### src/rtl/xor_accum_ctrl_pkg.sv
// Shared widths, limits and state encoding for the XOR accumulator controller.
// The term-count legality check lives here so any controller variant applies the same rule.
package xor_accum_ctrl_pkg;

  localparam int XAC_WIDTH     = 136;
  localparam int XAC_MAX_TERMS = 16;
  localparam int CNT_W         = 5;

  typedef logic [1:0] xac_state_t;

  localparam xac_state_t ST_IDLE = 2'd0;
  localparam xac_state_t ST_ACC  = 2'd1;
  localparam xac_state_t ST_OUT  = 2'd2;

  function automatic logic terms_legal(input logic [CNT_W-1:0] n,
                                       input logic [CNT_W-1:0] max_n);
    return (n != '0) && (n <= max_n);
  endfunction

endpackage

### src/rtl/xor_accum_ctrl_if.sv
// Job, term and result handshake bundle between a term producer/consumer and the accumulator.
// master = producer/consumer side, slave = accumulator side.
interface xor_accum_ctrl_if
  import xor_accum_ctrl_pkg::*;
#(
  parameter int WIDTH = XAC_WIDTH
);

  logic             start;
  logic [CNT_W-1:0] num_terms;
  logic             term_valid;
  logic [WIDTH-1:0] term_data;
  logic             term_ready;
  logic             out_valid;
  logic [WIDTH-1:0] out_data;
  logic             out_ready;
  logic             busy;
  logic             cfg_err;

  modport master (
    output start, num_terms, term_valid, term_data, out_ready,
    input  term_ready, out_valid, out_data, busy, cfg_err
  );

  modport slave (
    input  start, num_terms, term_valid, term_data, out_ready,
    output term_ready, out_valid, out_data, busy, cfg_err
  );

endinterface

### src/rtl/xor_accum_ctrl_xor.sv
// Carry-free GF(2) addition of two WIDTH-bit operands.
module xor_136 #(
  parameter int WIDTH = 136
) (
  input  logic [WIDTH-1:0] A,
  input  logic [WIDTH-1:0] B,
  output logic [WIDTH-1:0] C
);

  assign C = A ^ B;

endmodule

### src/rtl/xor_accum_ctrl.sv
// Folds a job of num_terms GF(2^m) partial products into one XOR sum and hands it downstream.
//
// state | meaning
// IDLE  | no job; start/num_terms sampled here
// ACC   | accepting terms until the last one of the job is taken
// OUT   | result presented until downstream accepts it
module xor_accum_ctrl
  import xor_accum_ctrl_pkg::*;
#(
  parameter int WIDTH     = XAC_WIDTH,
  parameter int MAX_TERMS = XAC_MAX_TERMS
) (
  input logic             clk,
  input logic             rst,
  xor_accum_ctrl_if.slave bus
);

  localparam logic [CNT_W-1:0] MAX_CNT = CNT_W'(MAX_TERMS);

  xac_state_t       state;
  xac_state_t       state_nxt;
  logic [WIDTH-1:0] acc;
  logic [WIDTH-1:0] acc_sum;
  logic [CNT_W-1:0] cnt;
  logic             cfg_err_q;
  logic             job_ok;
  logic             job_load;
  logic             job_bad;
  logic             term_hs;
  logic             last_term;

  assign job_ok    = terms_legal(bus.num_terms, MAX_CNT);
  assign job_load  = (state == ST_IDLE) && bus.start && job_ok;
  assign job_bad   = (state == ST_IDLE) && bus.start && !job_ok;
  assign term_hs   = (state == ST_ACC) && bus.term_valid;
  assign last_term = term_hs && (cnt == CNT_W'(1));

  xor_136 #(
    .WIDTH (WIDTH)
  ) u_xor (
    .A (acc),
    .B (bus.term_data),
    .C (acc_sum)
  );

  always_comb begin
    state_nxt = state;
    case (state)
      ST_IDLE: if (job_load)      state_nxt = ST_ACC;
      ST_ACC:  if (last_term)     state_nxt = ST_OUT;
      ST_OUT:  if (bus.out_ready) state_nxt = ST_IDLE;
      default:                    state_nxt = ST_IDLE;
    endcase
  end

  always_ff @(posedge clk) begin
    if (rst) begin
      state     <= ST_IDLE;
      acc       <= '0;
      cnt       <= '0;
      cfg_err_q <= 1'b0;
    end else begin
      state     <= state_nxt;
      cfg_err_q <= job_bad;
      if (job_load) begin
        acc <= '0;
        cnt <= bus.num_terms;
      end else if (term_hs) begin
        acc <= acc_sum;
        // floor at zero so a stray handshake can never wrap the count
        if (cnt != '0) cnt <= cnt - CNT_W'(1);
      end
    end
  end

  assign bus.term_ready = (state == ST_ACC);
  assign bus.out_valid  = (state == ST_OUT);
  assign bus.out_data   = (state == ST_OUT) ? acc : '0;
  assign bus.busy       = (state != ST_IDLE);
  assign bus.cfg_err    = cfg_err_q;

endmodule

### src/flat_wrapper.sv
// flat-port wrapper written by rule: the top's interface ports become plain ports
module xor_accum_ctrl_flat import xor_accum_ctrl_pkg::*;
#(
  parameter int WIDTH     = XAC_WIDTH,
  parameter int MAX_TERMS = XAC_MAX_TERMS
)
  (clk, rst, bus_start, bus_num_terms, bus_term_valid, bus_term_data, bus_out_ready, bus_term_ready, bus_out_valid, bus_out_data, bus_busy, bus_cfg_err);
  xor_accum_ctrl_if #(.WIDTH(WIDTH)) bus_i ();
  input logic clk;
  input logic rst;
  input wire logic [$bits(bus_i.start)-1:0] bus_start;
  input wire logic [$bits(bus_i.num_terms)-1:0] bus_num_terms;
  input wire logic [$bits(bus_i.term_valid)-1:0] bus_term_valid;
  input wire logic [$bits(bus_i.term_data)-1:0] bus_term_data;
  input wire logic [$bits(bus_i.out_ready)-1:0] bus_out_ready;
  output wire logic [$bits(bus_i.term_ready)-1:0] bus_term_ready;
  output wire logic [$bits(bus_i.out_valid)-1:0] bus_out_valid;
  output wire logic [$bits(bus_i.out_data)-1:0] bus_out_data;
  output wire logic [$bits(bus_i.busy)-1:0] bus_busy;
  output wire logic [$bits(bus_i.cfg_err)-1:0] bus_cfg_err;
  assign bus_i.start = bus_start;
  assign bus_i.num_terms = bus_num_terms;
  assign bus_i.term_valid = bus_term_valid;
  assign bus_i.term_data = bus_term_data;
  assign bus_i.out_ready = bus_out_ready;
  assign bus_term_ready = bus_i.term_ready;
  assign bus_out_valid = bus_i.out_valid;
  assign bus_out_data = bus_i.out_data;
  assign bus_busy = bus_i.busy;
  assign bus_cfg_err = bus_i.cfg_err;
  xor_accum_ctrl #(.WIDTH(WIDTH), .MAX_TERMS(MAX_TERMS)) u_core (.clk(clk), .rst(rst), .bus(bus_i));
endmodule
### config.mk
export PLATFORM = ihp-sg13g2
export DESIGN_NAME = xor_accum_ctrl_flat
export DESIGN_NICKNAME = d
export VERILOG_FILES = /design/src/rtl/xor_accum_ctrl_pkg.sv /design/src/rtl/xor_accum_ctrl_if.sv /design/src/rtl/xor_accum_ctrl_xor.sv /design/src/rtl/xor_accum_ctrl.sv /design/src/flat_wrapper.sv
export SDC_FILE = /design/constraint.sdc
export NUM_CORES = 1
export LEC_CHECK = 0
export BUFFER_PORTS_ARGS = -buffer_cell sg13g2_buf_4
export CAP_MARGIN = 25
export CORE_MARGIN = 30
export CORE_UTILIZATION = 40
export CTS_CLUSTER_SIZE = 6
export DETAILED_ROUTE_END_ITERATION = 7
export GPL_TIMING_DRIVEN = 0
export PLACE_DENSITY = 0.72
export SKIP_CTS_REPAIR_TIMING = 1
export SYNTH_ARGS = -nofsm -noshare
export SYNTH_HDL_FRONTEND = slang
export SYNTH_SLANG_ARGS = --single-unit
### constraint.sdc
create_clock -name clk -period 2.4 [get_ports clk]
set_clock_uncertainty 0.2 [all_clocks]
set_input_delay 0.36 -clock clk [delete_from_list [all_inputs] [get_ports clk]]
set_output_delay 0.36 -clock clk [all_outputs]
set_load 0.05 [all_outputs]
==> qor.txt, run 1 <==
FLOORPLAN
-------------------------------------------------------------------------------
Number of standard-cell rows in the floorplan                                48
Die area                                                            0.0598 mm^2
Number of primary I/O pins                                                  286
Core region area                                                    0.0334 mm^2
Die Height                                                               245 um
Initial standard-cell utilization of the core                             40.8%
DIE WIDTH                                                                245 um
Total number of tap cells                                                     0

POWER AND IR DROP
-------------------------------------------------------------------------------
Pwr/cell area                                                       319 mW/mm^2
Part of the total power dissipated in the clock network                   42.7%
Sequential fraction of design power                                       50.4%
Sw frac                                                                   16.2%
Leakage component of the power                                           943 nW
Peak supply drop                                                        3.50 mV
Combinational group share of total power                                   6.9%
Cell internal power dissipation                                       0.00560 W
Switching power                                                       0.00109 W

LOGIC SYNTHESIS
-------------------------------------------------------------------------------
Simple-gate area share of the yosys netlist                               26.5%
Number of warning messages in the yosys log                                   1
Post-synthesis mux area share                                            0.133%
XOR/XNOR share of the synthesized area                                    14.6%
Mean area per synthesized cell                                        17.4 um^2
Synthesized netlist cell count                                              782
Yosys reg bits                                                              144
Cell accounting for the most synthesized area                      sg13g2_dfrbpq_1
Dominant cells by area after synthesis                             sg13g2_dfrbpq_1 52%, sg13g2_xor2_1 14%, sg13g2_and2_1 9.1%
Main combinational cell family by area after synthesis             simple AND/OR/NAND/NOR gates
Area share of the largest cell type after synthesis                       51.8%
Register area share after synthesis                                       51.8%
Area fraction in compound gates after synthesis                          0.932%
Post-synth cell types                                                        31
Combined area of all synthesized cells                              0.0136 mm^2

RUN STATUS
-------------------------------------------------------------------------------
Violations in the final reports                                    max-fanout violations
Result of the run                                                  finished, violations left

HOLD PATH
-------------------------------------------------------------------------------
Class of the most critical hold timing path                              in2reg

PLACEMENT
-------------------------------------------------------------------------------
Count of buffers inserted at the top-level ports                            285
Placer congestion estimate                                                0.602
Dpl hpwl                                                              30,200 um

CRITICAL PATH
-------------------------------------------------------------------------------
Critical Path AT                                                        2.34 ns
FF-to-FF setup slack                                                    0.16 ns
Maximum fanout count along the critical path                                  8
CP Class                                                                 in2reg
Sort of element at the end of the critical path                            flop
Element type at the critical path start                               input pin
Required time of the critical path                                      2.45 ns

FINISH
-------------------------------------------------------------------------------
Number of nets in the final layout                                        1,466
Filler Cells Inserted                                                     1,752
Final cell utilization of the core                                        62.8%
P&R area growth vs syn                                                    53.8%
Fraction of layout cells with a size suffix above 1                       31.4%
# diodes                                                                      0

TIMING
-------------------------------------------------------------------------------
Pins over their fanout limit                                                  1
Post-Route Setup TNS                                                       0 ns
RSZ-0062 raised after global routing                                         no
Final critical-path required period                                     2.29 ns
Fin crit share                                                            95.4%
Endpoints failing hold                                                        0
Slew HR                                                                   88.1%
Worst-Margin Slew                                                      0.299 ns
Total setup violations reported at the end of the flow                        0
Total count of max-transition violations in the final report                  0
Max Clk Rate                                                          0.437 GHz

GRT
-------------------------------------------------------------------------------
Wire length of the first global-routing pass                          51,500 um
Antenna violations before repair                                              0
Largest net degree at the start of global routing                            17
Gr ovfl total                                                                 0
GRT Resource Usage Total                                                  7.99%
Number of global-route vias before repair                                 6,803

ROUTING
-------------------------------------------------------------------------------
Wire length per cell                                                    27.0 um
DRC                                                                           0
Detailed-route vias per instance                                           4.56
Total iterations of the first detailed-routing run                            4
Count of nets left with antenna violations after detail routing               0
Number of DRC markers after the initial detailed-route iteration            228
Final WL                                                              36,000 um
Vias                                                                      6,084

CLOCK NETWORK
-------------------------------------------------------------------------------
TritonCTS clock tree                                                      built
Number of clock sinks                                                       144
Clock-pin slew on the worst setup and hold paths                        0.02 ns
Clock latency on the worst-skew pair                                    0.37 ns
Clock tree root buffer cell                                        sg13g2_buf_8
Maximum buffer depth of the clock tree                                        3
Total number of H-tree levels                                                 5
Number of buffers added by the clock tree synthesis step                     49

RUN
-------------------------------------------------------------------------------
Max cap viols                                                                 0

-- flip-flops by register name, summed over array words and instances (netlist names) --
name	flops
u_core.state	2
u_core.bus.cfg_err	1
u_core.cnt	5
u_core.acc	136
-- routing by layer --
layer / up-vias / global-route usage [%] / routed length, um
Metal5: - / 0 / 0
Metal4: 0 / 0.147 / 270
Metal3: 31 / 13.7 / 17100
Metal2: 2604 / 18.6 / 18600
Metal1: 3449 / - / -
-- logic make-up after synthesis --
logic type	after synthesis
compound gates	14
mux	1
other cells	1
xor+xnor	137
buf+inv	53
simple gates	432
flops	144
-- stage by stage --
stage / area, um^2 / total power, W / setup WS [ns] / hold slack, ns / cells
floorplan: 14700 / 0.00364 / 0.917 / 0.0937 / 925
global placement: 18800 / 0.00382 / 0.563 / 0.113 / 1210
detailed placement: 19100 / 0.00385 / -0.703 / 0.121 / 1256
CTS: 20700 / 0.00673 / -0.384 / -0.0732 / 1321
global route: 21000 / 0.00690 / 0.00281 / 0.000225 / 1334
finish: 21000 / 0.00669 / 0.111 / 0.0211 / 1334
-- cells in the final DEF, fill, tap and decap left out, types with 2 or more instances in the layout --
| master | count |
|---|---|
| sg13g2_buf_4 | 287 |
| sg13g2_dfrbpq_1 | 144 |
| sg13g2_tiehi | 144 |
| sg13g2_and2_1 | 137 |
| sg13g2_nand2_1 | 137 |
| sg13g2_xor2_1 | 136 |
| sg13g2_nor2_1 | 96 |
| sg13g2_buf_1 | 55 |
| sg13g2_buf_8 | 44 |
| sg13g2_nor2_2 | 40 |
| sg13g2_buf_16 | 22 |
| sg13g2_buf_2 | 21 |
| sg13g2_inv_1 | 19 |
| sg13g2_dlygate4sd3_1 | 13 |
| sg13g2_a21oi_1 | 8 |
| sg13g2_o21ai_1 | 6 |
| sg13g2_nor3_1 | 4 |
| sg13g2_nor2b_1 | 3 |
| sg13g2_or2_1 | 2 |
| sg13g2_nor4_1 | 2 |
| sg13g2_nand3_1 | 2 |
| sg13g2_nand2b_1 | 2 |
-- final cells by class --
cell class	instances	area, um^2	share of cell area (%)
Inverter	4	23.6	0.113
Tie cell	144	1050	4.99
Clock inverter	16	87.1	0.416
Sequential cell	144	7050	33.7
Multi-Input combinational cell	584	5740	27.4
Buffer	49	795	3.79
Clock buffer	49	1500	7.18
Timing Repair Buffer	344	4700	22.5
-- power groups by stage --
| stage | Combinational [W] | Clock, W | Sequential, W |
|---|---|---|---|
| after floorplan | 0.000248 | 0 | 0.00339 |
| after global placement | 0.000422 | 0 | 0.00340 |
| after detailed placement | 0.000447 | 0 | 0.00340 |
| after CTS | 0.000450 | 0.00291 | 0.00337 |
| after global routing | 0.000503 | 0.00302 | 0.00338 |
| final | 0.000460 | 0.00286 | 0.00337 |
-- synthesized netlist by cell type, drive strengths merged --
master,number
nand2b,3
nor4,3
or4,1
inv,4
nand3b,1
nor2b,4
xnor2,1
dfrbpq,144
xor2,136
o21ai,6
a21oi,8
buf,49
nor3,4
nand2,138
or2,2
nand3,2
nand4,1
mux2,1
nor2,136
and2,137
tiehi,1
-- path summary, 6_finish.rpt --
kind	to	from	depth (start not counted)
setup / recovery	u_core.acc[63]	bus_num_terms[4]	14
hold / removal	u_core.acc[110]	bus_term_data[110]	4
setup reg to reg	u_core.acc[63]	u_core.state[1]	13
hold reg to reg	u_core.acc[110]	u_core.acc[110]	2
-- worst max-delay path, stage by stage --
cell and delay, ns:
sg13g2_dlygate4sd3_1 0.35, sg13g2_buf_4 0.09, sg13g2_xnor2_1 0.12, sg13g2_nand2b_2 0.09, sg13g2_buf_8 0.09, sg13g2_buf_1 0.15, sg13g2_nand2_2 0.09, sg13g2_buf_16 0.08
sg13g2_buf_2 0.22, sg13g2_buf_16 0.14, sg13g2_buf_2 0.21, sg13g2_buf_16 0.13, sg13g2_buf_2 0.16, sg13g2_nor2_2 0.06
Note: power is estimated with default switching activity, not from simulation.
==> run 2: changes to the inputs <==
BUFFER_PORTS_ARGS = -buffer_cell sg13g2_buf_2   (was -buffer_cell sg13g2_buf_4)
SLEW_MARGIN = 20   (was default)
==> run 2 against run 1 <==
The run still ends with max-fanout violations unresolved. Design area decreased by 7.7%. Via count increased by 0.84%. Die area unchanged. Sequential share of layout area increased by 2.8 points. First-iteration DRC count decreased by 10%. Utilization decreased by 4.8 points. Non-clock buffer count decreased by 4. Clock-buffer cell count unchanged. Critical path depth unchanged. Setup slack improved by 0.015 ns. Combinational power decreased by 12%. Critical path type unchanged. Largest cell class unchanged. Highest routed layer unchanged.
==> qor.txt, run 2 (synthesized netlist as in run 1, its figures left out) <==
RUN STATUS
-------------------------------------------------------------------------------
Result of the run                                                  finished, violations left
Violations in the final reports                                    max-fanout violations

FINISH
-------------------------------------------------------------------------------
Max FFs per register                                                        136
Most common library cell in the layout ignoring fill and taps      sg13g2_buf_2
Highest-count cells in the layout ignoring fill and taps           308 x sg13g2_buf_2, 144 x sg13g2_dfrbpq_1, 144 x sg13g2_tiehi
Register bank with the most flops                                    u_core.acc
P&R area growth vs syn                                                    42.0%
Fraction of layout cells with a size suffix above 1                       31.7%
Number of nets in the final layout                                        1,462
Largest registers in the final layout                              u_core.acc: 136 flops, u_core.cnt: 5 flops, u_core.state: 2 flops
# diodes                                                                      0

GRT
-------------------------------------------------------------------------------
Largest net degree at the start of global routing                            17
Wire length of the first global-routing pass                          49,800 um
Number of global-route vias before repair                                 6,647
Antenna violations before repair                                              0
Gr ovfl total                                                                 0
GRT Resource Usage Total                                                  7.70%

CRITICAL PATH
-------------------------------------------------------------------------------
Logic depth of the worst register-to-register path                           13
Maximum fanout count along the critical path                                  8
CP Class                                                                 in2reg
Sort of element at the end of the critical path                            flop
Critical Path AT                                                        2.32 ns
Required time of the critical path                                      2.45 ns
Element type at the critical path start                               input pin

FLOORPLAN
-------------------------------------------------------------------------------
Number of standard-cell rows in the floorplan                                48
DIE WIDTH                                                                245 um
Number of primary I/O pins                                                  286
Total number of tap cells                                                     0
Die Height                                                               245 um
Die area                                                            0.0598 mm^2
Core region area                                                    0.0334 mm^2
Initial standard-cell utilization of the core                             40.8%

TIMING
-------------------------------------------------------------------------------
Slew HR                                                                   88.8%
RSZ-0062 raised after global routing                                         no
WHS                                                                  0.00593 ns
Final critical-path required period                                     2.27 ns
Worst-Margin Slew                                                      0.282 ns
Endpoints failing hold                                                        0
Max Clk Rate                                                          0.440 GHz
Total setup violations reported at the end of the flow                        0
Fin crit share                                                            94.7%
Pins over their fanout limit                                                  1
Total count of max-transition violations in the final report                  0
Final worst-path setup slack                                           0.126 ns

RUN
-------------------------------------------------------------------------------
Max cap viols                                                                 0

ROUTING
-------------------------------------------------------------------------------
Total iterations of the first detailed-routing run                            4
Final WL                                                              35,200 um
Number of DRC markers after the initial detailed-route iteration            205
Wire length per cell                                                    26.4 um
Vias                                                                      6,135
DRC                                                                           0
Detailed-route vias per instance                                           4.61
Count of nets left with antenna violations after detail routing               0

CLOCK NETWORK
-------------------------------------------------------------------------------
Total number of H-tree levels                                                 5
Number of clock sinks                                                       144
Clock tree root buffer cell                                        sg13g2_buf_8
Number of buffers added by the clock tree synthesis step                     49
Maximum buffer depth of the clock tree                                        3
TritonCTS clock tree                                                      built
Clock latency on the worst-skew pair                                    0.37 ns
Clock-pin slew on the worst setup and hold paths                        0.03 ns

POWER AND IR DROP
-------------------------------------------------------------------------------
Cell internal power dissipation                                       0.00555 W
Part of the total power dissipated in the clock network                   43.1%
Switching power                                                       0.00109 W
Sequential fraction of design power                                       50.8%
Pwr/cell area                                                       343 mW/mm^2
Combinational group share of total power                                   6.1%
Sw frac                                                                   16.4%
Leakage component of the power                                          1010 nW
Peak supply drop                                                        6.78 mV
Total chip power                                                      0.00664 W

PLACEMENT
-------------------------------------------------------------------------------
Count of buffers inserted at the top-level ports                            285
Dpl hpwl                                                              29,400 um
Pre-CTS WS                                                            -0.691 ns
Placer congestion estimate                                                0.606

HOLD PATH
-------------------------------------------------------------------------------
Cell count of the worst hold path                                             3
Class of the most critical hold timing path                              in2reg

[run 2: cell types whose count changed in the layout (fill, tap and decap cells not counted), sizes merged]
cell         delta
dlygate4sd3     -4
[run 2: worst max-delay path, stage by stage]
cell and delay (ns):
sg13g2_dlygate4sd3_1 0.36, sg13g2_buf_2 0.08, sg13g2_xnor2_1 0.11, sg13g2_nand2b_2 0.08, sg13g2_buf_8 0.09, sg13g2_buf_1 0.14
sg13g2_nand2_2 0.09, sg13g2_buf_16 0.08, sg13g2_buf_2 0.22, sg13g2_buf_16 0.14, sg13g2_buf_2 0.21, sg13g2_buf_16 0.13
sg13g2_buf_2 0.16, sg13g2_nor2_2 0.06
[run 2: final timing paths]
path                     from         endpoint  slack (ns)
max          bus_num_terms[4]   u_core.acc[52]        0.13
min            bus_term_valid  u_core.state[1]       0.006
max reg2reg   u_core.state[1]   u_core.acc[52]        0.15
min reg2reg   u_core.acc[115]  u_core.acc[115]        0.13
[run 2: area by class of cell]
cell class / instances / area [um^2]
plain buffers: 49 / 795
clock buffers: 49 / 1500
clock inverters: 16 / 87.1
fillers: 1796 / 14000
inverters: 4 / 23.6
multi-input cells: 584 / 5740
flip-flops and latches: 144 / 7050
tie cells: 144 / 1050
repair buffers: 340 / 3090
[run 2: power by group through the flow]
stage                     clock (W)  sequential, W  combinational, W
after floorplan                   0        0.00339          0.000248
after global placement            0        0.00340          0.000368
after detailed placement          0        0.00340          0.000395
after CTS                   0.00289        0.00337          0.000397
after global routing        0.00301        0.00338          0.000445
final                       0.00286        0.00337          0.000407
[run 2: layer usage]
layer	global-route usage (%)	vias up	wire length [um]
Metal2	18.3	2653	18400
Metal4	0	0	275
Metal1	-	3441	-
Metal5	0	-	0
Metal3	13.1	41	16500
[run 2: metrics by stage]
stage | cells | util (%) | cell area (um^2) | TNS [ns]
2_1_floorplan | 925 | - | 14700 | 0
3_3_place_gp | 1210 | 51.7 | 17200 | 0
3_5_place_dp | 1256 | 52.7 | 17600 | -30.05
4_1_cts | 1321 | 57.5 | 19200 | -14.75
5_1_grt | 1330 | 58.0 | 19300 | 0
6_report | 1330 | 58.0 | 19300 | 0
